File: src/rtl/uart_word_link.sv
// uart_word_link: packs UART bytes into words (RX FIFO) and splits words into bytes (TX FIFO + serializer).
// Ports: clk/rstb, rx_byte*, tx_byte*, word_in*, word_out*, tx_busy, rx_overflow, rx_timeout, err_clr, last_byte.
module uart_word_link #(
  parameter int WORD_BYTES   = 2,
  parameter int FIFO_DEPTH   = 4,
  parameter int TIMEOUT_CLKS = 8680,
  parameter int MSB_FIRST    = 1
) (
  input  logic                    clk,
  input  logic                    rstb,
  input  logic [7:0]              rx_byte,
  input  logic                    rx_byte_valid,
  output logic [7:0]              tx_byte,
  output logic                    tx_byte_valid,
  input  logic                    tx_byte_done,
  input  logic [8*WORD_BYTES-1:0] word_in,
  input  logic                    word_in_valid,
  output logic                    word_in_ready,
  output logic [8*WORD_BYTES-1:0] word_out,
  output logic                    word_out_valid,
  input  logic                    word_out_ready,
  output logic                    tx_busy,
  output logic                    rx_overflow,
  output logic                    rx_timeout,
  input  logic                    err_clr,
  output logic [7:0]              last_byte
);

  localparam int W  = 8 * WORD_BYTES;
  localparam int BW = (WORD_BYTES > 1) ? $clog2(WORD_BYTES) : 1;
  localparam int AW = $clog2(FIFO_DEPTH);
  localparam int CW = AW + 1;
  localparam int TW = $clog2(TIMEOUT_CLKS + 1);

  localparam logic [BW-1:0] LAST     = BW'(WORD_BYTES - 1);
  localparam logic [CW-1:0] FULL     = CW'(FIFO_DEPTH);
  localparam logic [TW-1:0] TMO_LAST = TW'(TIMEOUT_CLKS - 1);

  // Wire position of byte number idx inside a word.
  function automatic logic [BW-1:0] slot(input logic [BW-1:0] idx);
    return (MSB_FIRST != 0) ? LAST - idx : idx;
  endfunction

  function automatic logic [7:0] get_byte(
    input logic [W-1:0]  w,
    input logic [BW-1:0] idx
  );
    return w[int'(slot(idx))*8 +: 8];
  endfunction

  // ---------------- RX assembler ----------------
  logic [BW-1:0] r_cnt;
  logic [BW-1:0] w_cnt_eff;
  logic [BW-1:0] w_slot;
  logic [W-1:0]  r_acc;
  logic [W-1:0]  w_acc_nxt;
  logic [TW-1:0] r_tmo;
  logic          w_tmo_fire;
  logic          w_word_done;

  assign w_tmo_fire  = (r_cnt != '0) && (r_tmo == TMO_LAST);
  // A byte arriving as the timeout fires starts a fresh word.
  assign w_cnt_eff   = w_tmo_fire ? '0 : r_cnt;
  assign w_slot      = slot(w_cnt_eff);
  assign w_word_done = rx_byte_valid && (w_cnt_eff == LAST);

  always_comb begin
    w_acc_nxt = (w_cnt_eff == '0) ? '0 : r_acc;
    w_acc_nxt[int'(w_slot)*8 +: 8] = rx_byte;
  end

  always_ff @(posedge clk or negedge rstb) begin
    if (!rstb) begin
      r_cnt <= '0;
      r_acc <= '0;
      r_tmo <= '0;
    end else if (rx_byte_valid) begin
      r_acc <= w_acc_nxt;
      r_cnt <= w_word_done ? '0 : w_cnt_eff + 1'b1;
      r_tmo <= '0;
    end else if (w_tmo_fire) begin
      r_cnt <= '0;
      r_acc <= '0;
      r_tmo <= '0;
    end else if (r_cnt != '0) begin
      r_tmo <= r_tmo + 1'b1;
    end
  end

  // ---------------- RX FIFO ----------------
  logic [W-1:0]  r_rx_mem [FIFO_DEPTH];
  logic [AW-1:0] r_rx_wp;
  logic [AW-1:0] r_rx_rp;
  logic [CW-1:0] r_rx_n;
  logic          w_rx_pop;
  logic          w_rx_push;
  logic          w_rx_drop;
  logic          w_rx_full;

  assign w_rx_full = (r_rx_n == FULL);
  assign w_rx_pop  = word_out_valid && word_out_ready;
  // A pop in the same cycle frees the slot, so a full FIFO still accepts.
  assign w_rx_push = w_word_done && (!w_rx_full || w_rx_pop);
  assign w_rx_drop = w_word_done && w_rx_full && !w_rx_pop;

  always_ff @(posedge clk) begin
    if (w_rx_push) r_rx_mem[r_rx_wp] <= w_acc_nxt;
  end

  always_ff @(posedge clk or negedge rstb) begin
    if (!rstb) begin
      r_rx_wp <= '0;
      r_rx_rp <= '0;
      r_rx_n  <= '0;
    end else begin
      if (w_rx_push) r_rx_wp <= r_rx_wp + 1'b1;
      if (w_rx_pop)  r_rx_rp <= r_rx_rp + 1'b1;
      if (w_rx_push && !w_rx_pop)      r_rx_n <= r_rx_n + 1'b1;
      else if (!w_rx_push && w_rx_pop) r_rx_n <= r_rx_n - 1'b1;
    end
  end

  assign word_out_valid = (r_rx_n != '0);
  assign word_out       = word_out_valid ? r_rx_mem[r_rx_rp] : '0;

  // ---------------- status ----------------
  logic       r_ovf;
  logic       r_tmo_flag;
  logic [7:0] r_last;

  always_ff @(posedge clk or negedge rstb) begin
    if (!rstb) begin
      r_ovf      <= 1'b0;
      r_tmo_flag <= 1'b0;
      r_last     <= 8'haa;
    end else begin
      // New error events take priority over err_clr.
      if (w_rx_drop)    r_ovf <= 1'b1;
      else if (err_clr) r_ovf <= 1'b0;
      if (w_tmo_fire)   r_tmo_flag <= 1'b1;
      else if (err_clr) r_tmo_flag <= 1'b0;
      if (rx_byte_valid) r_last <= rx_byte;
    end
  end

  assign rx_overflow = r_ovf;
  assign rx_timeout  = r_tmo_flag;
  assign last_byte   = r_last;

  // ---------------- TX FIFO ----------------
  logic [W-1:0]  r_tx_mem [FIFO_DEPTH];
  logic [AW-1:0] r_tx_wp;
  logic [AW-1:0] r_tx_rp;
  logic [CW-1:0] r_tx_n;
  logic          r_live;
  logic          w_tx_push;
  logic          w_tx_pop;
  logic [W-1:0]  w_tx_head;

  // r_live keeps word_in_ready low until the first clock after reset.
  assign word_in_ready = r_live && (r_tx_n != FULL);
  assign w_tx_push     = word_in_valid && word_in_ready;
  assign w_tx_head     = r_tx_mem[r_tx_rp];

  always_ff @(posedge clk) begin
    if (w_tx_push) r_tx_mem[r_tx_wp] <= word_in;
  end

  always_ff @(posedge clk or negedge rstb) begin
    if (!rstb) begin
      r_live  <= 1'b0;
      r_tx_wp <= '0;
      r_tx_rp <= '0;
      r_tx_n  <= '0;
    end else begin
      r_live <= 1'b1;
      if (w_tx_push) r_tx_wp <= r_tx_wp + 1'b1;
      if (w_tx_pop)  r_tx_rp <= r_tx_rp + 1'b1;
      if (w_tx_push && !w_tx_pop)      r_tx_n <= r_tx_n + 1'b1;
      else if (!w_tx_push && w_tx_pop) r_tx_n <= r_tx_n - 1'b1;
    end
  end

  // ---------------- serializer ----------------
  typedef enum logic [1:0] {
    S_IDLE,
    S_SEND,
    S_WAIT
  } state_t;

  state_t        r_state;
  state_t        w_state_nxt;
  logic          w_load_next;
  logic [W-1:0]  r_tx_word;
  logic [BW-1:0] r_bidx;
  logic [BW-1:0] w_bidx_nxt;
  logic [7:0]    r_tx_byte;

  assign w_bidx_nxt = r_bidx + 1'b1;

  always_ff @(posedge clk or negedge rstb) begin
    if (!rstb) r_state <= S_IDLE;
    else       r_state <= w_state_nxt;
  end

  always_comb begin
    w_state_nxt = r_state;
    w_tx_pop    = 1'b0;
    w_load_next = 1'b0;
    unique case (r_state)
      S_IDLE: begin
        if (r_tx_n != '0) begin
          w_state_nxt = S_SEND;
          w_tx_pop    = 1'b1;
        end
      end
      S_SEND: w_state_nxt = S_WAIT;
      S_WAIT: begin
        if (tx_byte_done) begin
          if (r_bidx == LAST) begin
            w_state_nxt = S_IDLE;
          end else begin
            w_state_nxt = S_SEND;
            w_load_next = 1'b1;
          end
        end
      end
      default: w_state_nxt = S_IDLE;
    endcase
  end

  // tx_byte only changes when entering SEND, so it is stable through WAIT.
  always_ff @(posedge clk or negedge rstb) begin
    if (!rstb) begin
      r_tx_word <= '0;
      r_bidx    <= '0;
      r_tx_byte <= '0;
    end else if (w_tx_pop) begin
      r_tx_word <= w_tx_head;
      r_bidx    <= '0;
      r_tx_byte <= get_byte(w_tx_head, '0);
    end else if (w_load_next) begin
      r_bidx    <= w_bidx_nxt;
      r_tx_byte <= get_byte(r_tx_word, w_bidx_nxt);
    end
  end

  assign tx_byte       = r_tx_byte;
  assign tx_byte_valid = (r_state == S_SEND);
  assign tx_busy       = (r_state != S_IDLE) || (r_tx_n != '0);

endmodule

File: config.mk
export PLATFORM = ihp-sg13g2
export DESIGN_NAME = uart_word_link
export DESIGN_NICKNAME = d
export VERILOG_FILES = /design/src/rtl/uart_word_link.sv
export SDC_FILE = /design/constraint.sdc
export NUM_CORES = 1
export LEC_CHECK = 0
export BUFFER_PORTS_ARGS = -buffer_cell sg13g2_buf_4
export CAP_MARGIN = 20
export CORE_UTILIZATION = 49
export CTS_BUF_LIST = sg13g2_buf_8
export DETAILED_ROUTE_END_ITERATION = 10
export PLACE_DENSITY = 0.72
export SYNTH_ARGS = -nofsm -noshare
export SYNTH_HDL_FRONTEND = slang
export SYNTH_SLANG_ARGS = --single-unit
export TNS_END_PERCENT = 20
File: constraint.sdc
create_clock -name clk -period 1.5 [get_ports clk]
set_input_delay 0.3 -clock clk [delete_from_list [all_inputs] [get_ports clk]]
set_output_delay 0.3 -clock clk [all_outputs]
set_load 0.03 [all_outputs]
==> results.yml, run 1 <==
status:
  status: "finished, final reports clean"
finish:
  syn2layout_area_growth_pct: 17.59
  final_nets: 994
  final_core_utilization_pct: 59.18
  layout-drive-gt1-share_pct: 16.91
  diodes: 0
yosys:
  synth_top_area_cell: "dfrbpq_1"
  syn-cell-area_mm2: 0.01692
  synthTopCellsByArea: "dfrbpq_1 59%, mux2_1 15%, mux4_1 7.2%"
  synthCells: 695
  yosysMostFrequentCell: "dfrbpq_1"
  avgSynthCellArea_um2: 24.34
  synth_common_cells: "203 x dfrbpq_1, 137 x mux2_1, 32 x mux4_1, 31 x o21ai_1, 30 x buf_1"
  ys.flop_type: "dfrbpq_1"
  ys_types: 35
  yosysWarningCount: 1
  ys_seq_elements: 203
  ys_seq_area_share_pct: 58.78
  yosysTopAreaCellShare_pct: 58.78
power:
  ir_drop_mv: 10.52
  p_per_area_mw_per_mm2: 1016
  pwr-share-comb_pct: 28.9
  power.net_switching_mw: 4.621
  p_sw_share_pct: 22.87
  clkPwrFrac_pct: 14.5
  power_frac_seq_pct: 56.6
  leakagePower_nw: 994.3
  p_int_mw: 15.59
clock_tree:
  cts_made_buffers: 31
  root_buffer: "buf_8"
  ctsHoldBuffers: 0
  cts_buffer_depth: 3
  clkTransAtPathRegs_ns: 0.03
  cts_tree: "built"
  h-tree-depth: 2
  clkLatencyLatePin_ns: 0.27
  cts.sink_count: 203
routing:
  wl_um: 26600
  wire_per_inst_um: 27.59
  vias_per_cell: 5.853
  first_pass_iters: 4
  drt_iter0_drc: 184
  top_layer: "Metal4"
  postRouteAntennaNets: 0
  dr_wl_metal3_um: 11390
  drc: 0
  num_vias: 5642
  drt-metal2-wl_um: 14920
  wl_metal4_um: 289
floorplanning:
  die_h_um: 220.8
  start_util_pct: 50.33
  num_rows: 48
  die-area_mm2: 0.04876
  tapCellCount: 0
  die_x_um: 220.8
  core-area_mm2: 0.03362
  ios: 69
worst_setup_path:
  crit_path_max_fanout: 7
  critPathLaunchType: "flop"
  arrival_ns: 1.11
  cp.required_ns: 1.20
  path_class: "reg2out"
  end_kind: "output port"
placed_design:
  hpwl_um: 20430
  place.gp.congestion: 0.4696
  portBuffers: 68
  pre_cts_ws_ns: -0.08656
sta:
  rsz0062_at_grt: "yes"
  fin_skew_ns: 0.007763
  setup_viol: 0
  finalWorstSetupSlack_ns: 0.09087
  fmax_mhz: 709.7
  slew_viol_final: 0
  finalCriticalPeriod_ns: 1.409
  relSlewSlack_pct: 90.09
  period_share_pct: 93.94
  hold_violations: 0
  worstMarginPinSlew_ns: 0.2485
  drv_fanout: 0
global_routing:
  grt_pass1_wl_um: 42340
  grt_use_total_pct: 7.394
  grt_max_degree: 9
  antenna_found_initial: 0
  grt_overflow_total: 0
  grt_pass1_vias: 6173
hold_path:
  hold_path_class: "in2reg"
run:
  max_cap_viol_count: 0
## registers in the layout, indices dropped and copies added (netlist names)
register / flops
tx_byte: 8
rx_overflow: 1
r_tx_n: 3
r_acc: 8
r_tmo: 14
r_bidx: 1
r_tx_rp: 2
r_tx_wp: 2
r_tx_mem: 64
r_rx_rp: 2
r_rx_mem: 64
r_state: 2
r_tx_word: 16
last_byte: 8
r_live: 1
rx_timeout: 1
r_rx_wp: 2
r_cnt: 1
r_rx_n: 3
## power by group through the flow
stage / clock [mW] / sequential, mW / combinational (mW)
floorplan: 0 / 11.1 / 4.46
global placement: 0 / 11.5 / 5.70
detailed placement: 0 / 11.5 / 5.81
CTS: 2.98 / 11.5 / 5.85
global route: 3.17 / 11.6 / 6.31
finish: 2.93 / 11.4 / 5.84
## path summary, 6_finish.rpt
path / start / to / slack, ns / depth (start not counted)
worst min-delay path: err_clr / rx_overflow / 0.18 / 2
min in group asynchronous: rstb / r_tx_n[1] / 0.25 / 1
max in group asynchronous: rstb / last_byte[4] / 0.80 / 3
worst max register to register: r_tmo[7] / r_rx_mem[1][12] / 0.14 / 7
worst min register to register: rx_overflow / rx_overflow / 0.29 / 2
worst max-delay path: r_rx_rp[0] / word_out[7] / 0.09 / 4
## final cells by class
type / instances / area (µm²)
Clock buffer: 33 / 778.4
Clock inverter: 1 / 10.89
Fill cell: 1658 / 13720
Inverter: 29 / 159.7
Multi-Input combinational cell: 415 / 6247
Sequential cell: 203 / 9947
Tie cell: 129 / 936.2
Timing Repair Buffer: 154 / 1816
## kinds of logic after synthesis
family / count (synthesis) / share of synthesized area (%)
compound gates: 61 / 3.485
xor+xnor: 21 / 1.802
buf+inv: 76 / 4.397
flops: 203 / 58.78
mux: 185 / 23.79
other cells: 1 / 0.04290
simple gates: 148 / 7.710
## critical path: stages (launching register included)
cell      delay [ns]
dfrbpq_2        0.27
buf_8           0.14
mux4_1          0.24
and2_1          0.09
buf_4           0.09
## cell usage in the layout (no fill, tap or decap), drive strengths merged
| master | Yosys | routed |
|---|---|---|
| nor4 | 6 | 6 |
| xor2 | 8 | 8 |
| nand3 | 19 | 19 |
| xnor2 | 13 | 13 |
| inv | 29 | 30 |
| or3 | 1 | 1 |
| nand2b | 2 | 2 |
| nor2b | 17 | 17 |
| dfrbpq | 203 | 203 |
| and3 | 2 | 2 |
| a21oi | 21 | 21 |
| a22oi | 2 | 2 |
| and2 | 28 | 28 |
| and4 | 1 | 1 |
| a221oi | 1 | 1 |
| nand4 | 3 | 3 |
| or2 | 3 | 3 |
| nand3b | 4 | 4 |
| buf | 47 | 187 |
| nor2 | 27 | 27 |
| tiehi | 1 | 129 |
| mux4 | 32 | 32 |
| mux2 | 153 | 153 |
| nor3 | 7 | 7 |
| nand2 | 28 | 28 |
| a21o | 6 | 6 |
| o21ai | 31 | 31 |
## what timing repair did
action                     in CTS  in global routing
setup buffers                   3                  5
hold endpoints to repair        0                  0
pin swaps                       3                  5
setup endpoints to repair      74                105
resized for setup               3                  9
## layer usage
metal / vias up / GRT usage (%)
Metal4: 0 / 0.07218
Metal1: 3059 / -
Metal2: 2553 / 18.81
Metal3: 30 / 11.45
Metal5: - / 0
## through the flow
| stage | power (mW) | hold WS [ns] | instances | area [µm²] | setup TNS (ns) |
|---|---|---|---|---|---|
| 2_1_floorplan | 15.58 | 0.2712 | 823 | 17850 | 0 |
| 3_3_place_gp | 17.18 | 0.2820 | 922 | 18970 | -0.9510 |
| 3_5_place_dp | 17.34 | 0.2862 | 922 | 18970 | -2.368 |
| 4_1_cts | 20.29 | 0.1635 | 959 | 19800 | 0 |
| 5_1_grt | 21.11 | 0.1501 | 964 | 19890 | -0.007550 |
| 6_report | 20.21 | 0.1832 | 964 | 19890 | 0 |
(Power assumes the default switching activity.)
==> run 2: changes to the inputs <==
MAX_ROUTING_LAYER = Metal4   (was unset)
==> results.yml, run 2 (synthesized netlist as in run 1, its figures left out) <==
status:
  status: "finished, final reports clean"
hold_path:
  hold_path_end: "rx_overflow"
  hold_start: "err_clr"
  hold_path_class: "in2reg"
  whs_path_depth: 2
global_routing:
  metal4_usage_pct: 0.07218
  use_metal2_pct: 18.85
  grt_pass1_vias: 6197
  grt_overflow_total: 0
  antenna_found_initial: 0
  grt_pass1_wl_um: 42440
  gr-max-usage-layer: "Metal2"
  grt_use_total_pct: 10.23
  grt_max_degree: 9
  use_metal3_pct: 11.44
floorplanning:
  ios: 69
  die-area_mm2: 0.04876
  tapCellCount: 0
  num_rows: 48
  start_util_pct: 50.33
  die_h_um: 220.8
  die_x_um: 220.8
  core-area_mm2: 0.03362
worst_setup_path:
  crit_path_max_fanout: 8
  reg2reg_from: "r_tmo[7]"
  reg2reg_depth: 7
  cp.required_ns: 1.20
  r2r_slack_ns: 0.14
  path_class: "reg2out"
  end_kind: "output port"
  critPathLaunchType: "flop"
  worst_path_largest_cell_delay_ns: 0.27
  cp_slowest_cell: "dfrbpq_2"
  timing.rr.end: "r_rx_mem[1][12]"
  path_cells: "buf_16 -> mux4_1 -> and2_1 -> buf_4"
  arrival_ns: 1.12
clock_tree:
  cts_tree: "built"
  cts_buffer_depth: 3
  root_buffer: "buf_8"
  cts_made_buffers: 31
  clkTransAtPathRegs_ns: 0.03
  h-tree-depth: 2
  clkLatencyLatePin_ns: 0.27
  cts.sink_count: 203
  ctsHoldBuffers: 0
placed_design:
  pre_cts_ws_ns: -0.08656
  place_area_mm2: 0.01897
  portBuffers: 68
  hpwl_um: 20430
  place.gp.congestion: 0.5796
power:
  finalPower_mw: 20.21
  p_per_area_mw_per_mm2: 1016
  leakagePower_nw: 994.3
  ir_drop_mv: 10.56
finish:
  layout-drive-gt1-share_pct: 16.91
  largest_registers: "r_rx_mem: 64 flops, r_tx_mem: 64 flops, r_tx_word: 16 flops"
  syn2layout_area_growth_pct: 17.59
  final_core_utilization_pct: 59.18
  final_cell_mix: "202 x dfrbpq_1, 137 x mux2_1, 129 x tiehi"
  layout_commonest_cell: "dfrbpq_1"
  final_nets: 994
  final_area_mm2: 0.01989
  diodes: 0
sta:
  setup_viol: 0
  rsz0062_at_grt: "yes"
  period_share_pct: 94.40
  finalWorstSetupSlack_ns: 0.08407
  fin_skew_ns: 0.007425
  finalCriticalPeriod_ns: 1.416
  fmax_mhz: 706.3
  drv_fanout: 0
  worstMarginPinSlew_ns: 0.2432
  hold_violations: 0
  slew_viol_final: 0
  relSlewSlack_pct: 90.30
routing:
  first_pass_iters: 4
  vias_per_cell: 5.872
  num_vias: 5661
  wl_um: 26610
  drt_iter0_drc: 203
  wire_per_inst_um: 27.60
  postRouteAntennaNets: 0
  drc: 0
run:
  max_cap_viol_count: 0
run 2: power breakdown:
part / switching [mW] / internal [mW] / total [mW]
sequential: 0.979 / 10.5 / 11.4
clock: 1.30 / 1.63 / 2.92
combinational: 2.35 / 3.50 / 5.85
total: 4.62 / 15.6 / 20.2
run 2: how the worst max path moves through the flow:
stage	startpoint	end	slack (ns)	depth (start not counted)
floorplan	r_tx_n[0]	r_tx_mem[0][10]	0.005	7
detailed placement	word_out_ready	r_rx_mem[1][13]	-0.09	6
CTS	r_tx_n[1]	r_tx_mem[2][11]	0.0004	6
finish	r_rx_rp[0]	word_out[10]	0.08	4
global route	r_rx_rp[0]	word_out[10]	-0.007	4
global placement	r_tmo[7]	r_rx_mem[1][5]	-0.06	7
run 2: stage by stage:
stage | cells | hold WS (ns) | setup TNS [ns]
floorplan | 823 | 0.2712 | 0
global placement | 922 | 0.2820 | -0.9510
detailed placement | 922 | 0.2862 | -2.368
CTS | 959 | 0.1635 | 0
global route | 964 | 0.1508 | -0.006841
finish | 964 | 0.1856 | 0
run 2: metal layers:
layer / vias up / wire length, µm / share of wire (%)
Metal1: 3061 / - / -
Metal5: - / 0 / 0
Metal4: 0 / 385 / 1.4
Metal3: 50 / 11370 / 43
Metal2: 2550 / 14860 / 56
run 2: area by class of cell:
cell class | instances | area (µm²)
Tie cell | 129 | 936.2
Timing Repair Buffer | 154 | 1816
Fill cell | 1658 | 13720
Clock buffer | 33 | 778.4
Inverter | 29 | 159.7
Multi-Input combinational cell | 415 | 6247
Sequential cell | 203 | 9947
Clock inverter | 1 | 10.89
run 2: critical path: cells and delay by family, from the launching register on:
| kind | cells | cell delay, ns |
|---|---|---|
| muxes | 1 | 0.26 |
| and+or+nand+nor | 1 | 0.10 |
| DFF | 1 | 0.27 |
| buffers and inverters | 2 | 0.22 |
run 2: what timing repair did:
item | CTS | global route
setup endpoints to repair | 74 | 105
hold endpoints to repair | 0 | 0
resized for setup | 3 | 9
pin swaps | 3 | 5
gates cloned | 0 | 0
setup buffers | 3 | 5
==> run 3: changes to the inputs <==
GPL_ROUTABILITY_DRIVEN = 0   (was unset)
PLACE_DENSITY = 0.7   (was 0.72)
clock period = 1.57 ns   (was 1.5 ns; I/O delays follow)
==> results.yml, run 3 (synthesized netlist as in run 1, its figures left out) <==
sta:
  hold_violations: 0
  drv_fanout: 0
  worstMarginPinSlew_ns: 0.3478
  finalWorstSetupSlack_ns: 0.1152
  fin_skew_ns: 0.006400
  slew_viol_final: 0
  period_share_pct: 92.66
  relSlewSlack_pct: 86.13
  finalCriticalPeriod_ns: 1.455
  fmax_mhz: 687.4
  finalSetupTns_ns: 0
  setup_viol: 0
routing:
  vias_per_cell: 6.040
  drt_iter0_drc: 230
  num_vias: 5768
  postRouteAntennaNets: 0
  dr_wl_metal3_um: 11430
  first_pass_iters: 4
  drc: 0
  wire_per_inst_um: 28.61
  wl_um: 27320
  drt-metal2-wl_um: 15450
  wl_metal4_um: 441
finish:
  final_cell_mix: "202 x dfrbpq_1, 137 x mux2_1, 129 x tiehi"
  final_cells: 955
  diodes: 0
  largest_registers: "r_rx_mem: 64 flops, r_tx_mem: 64 flops, r_tx_word: 16 flops"
  final_nets: 985
  layout-drive-gt1-share_pct: 16.96
  final_core_utilization_pct: 59.18
  syn2layout_area_growth_pct: 17.58
  layout_commonest_cell: "dfrbpq_1"
worst_setup_path:
  cp_slowest_cell: "dfrbpq_1"
  crit_family: "flip-flops"
  critPathLaunchType: "flop"
  end_kind: "output port"
  crit_buf_inv: 2
  path_cells: "buf_1 -> mux4_1 -> and2_1 -> buf_4"
  worst_path_largest_cell_delay_ns: 0.36
  path_class: "reg2out"
  arrival_ns: 1.14
  cp.required_ns: 1.26
  crit_path_max_fanout: 8
global_routing:
  antenna_found_initial: 0
  use_metal3_pct: 11.11
  grt_overflow_total: 0
  use_metal2_pct: 19.27
  grt_max_degree: 9
  grt_use_total_pct: 10.24
  grt_pass1_vias: 6139
  gr-max-usage-layer: "Metal2"
  metal4_usage_pct: 0.08120
  grt_pass1_wl_um: 42640
placed_design:
  dp.cells: 911
  hpwl_um: 20960
  portBuffers: 68
  pre_cts_ws_ns: 0.03871
power:
  finalPower_mw: 19.36
  leakagePower_nw: 998.7
  p_per_area_mw_per_mm2: 973.4
  ir_drop_mv: 16.62
floorplanning:
  core-area_mm2: 0.03362
  ios: 69
  tapCellCount: 0
  die-area_mm2: 0.04876
  die_h_um: 220.8
  die_x_um: 220.8
  num_rows: 48
  start_util_pct: 50.33
status:
  status: "finished, final reports clean"
clock_tree:
  h-tree-depth: 2
  cts_buffer_depth: 3
  cts_tree: "built"
  clkLatencyLatePin_ns: 0.26
  root_buffer: "buf_8"
  cts.sink_count: 203
  clkTransAtPathRegs_ns: 0.03
  cts_made_buffers: 31
hold_path:
  hold_path_class: "in2reg"
run:
  max_cap_viol_count: 0
==> run 3: power breakdown <==
group	switching, mW	internal, mW
Combinational	2.27	3.36
Sequential	0.948	9.99
Clock	1.24	1.55
Total	4.46	14.9
==> run 3: cell type report <==
cell class | count | area [µm²]
clock buffer | 33 | 778.4
clock inverter | 1 | 10.89
fill | 1643 | 13720
inverter | 29 | 159.7
multi-input combinational | 415 | 6243
sequential | 203 | 9947
tie | 129 | 936.2
timing repair buffer | 145 | 1818
==> run 3: timing repair <==
item / in CTS / in global routing
setup endpoints to repair: 12 / 77
hold endpoints to repair: 0 / 0
resized for setup: 1 / 6
pin swaps: 0 / 3
setup buffers: 0 / 10
hold buffers: 0 / 0
==> run 3: metrics by stage <==
| step | hold slack [ns] | instance area, µm² |
|---|---|---|
| 2_1_floorplan | 0.2712 | 17850 |
| 3_3_place_gp | 0.2866 | 18980 |
| 3_5_place_dp | 0.2860 | 18980 |
| 4_1_cts | 0.1738 | 19780 |
| 5_1_grt | 0.1643 | 19890 |
| 6_report | 0.1903 | 19890 |
==> run 3: path summary, 6_finish.rpt <==
check                                 endpoint     startpoint  cells past startpoint  slack, ns
worst max-delay path              word_out[13]     r_rx_rp[1]                      4       0.12
worst min-delay path                  r_tmo[3]  rx_byte_valid                      2       0.19
worst max register to register  r_rx_mem[2][3]       r_tmo[8]                      8       0.12
worst min register to register       r_tx_n[2]      r_tx_n[2]                      1       0.29
max in group asynchronous         last_byte[2]           rstb                      3       0.85
min in group asynchronous            r_tmo[10]           rstb                      1       0.25
==> run 3: routing by layer <==
metal / share of wire, % / vias up
Metal2: 57 / 2674
Metal5: 0 / -
Metal1: - / 3029
Metal3: 42 / 65
Metal4: 1.6 / 0
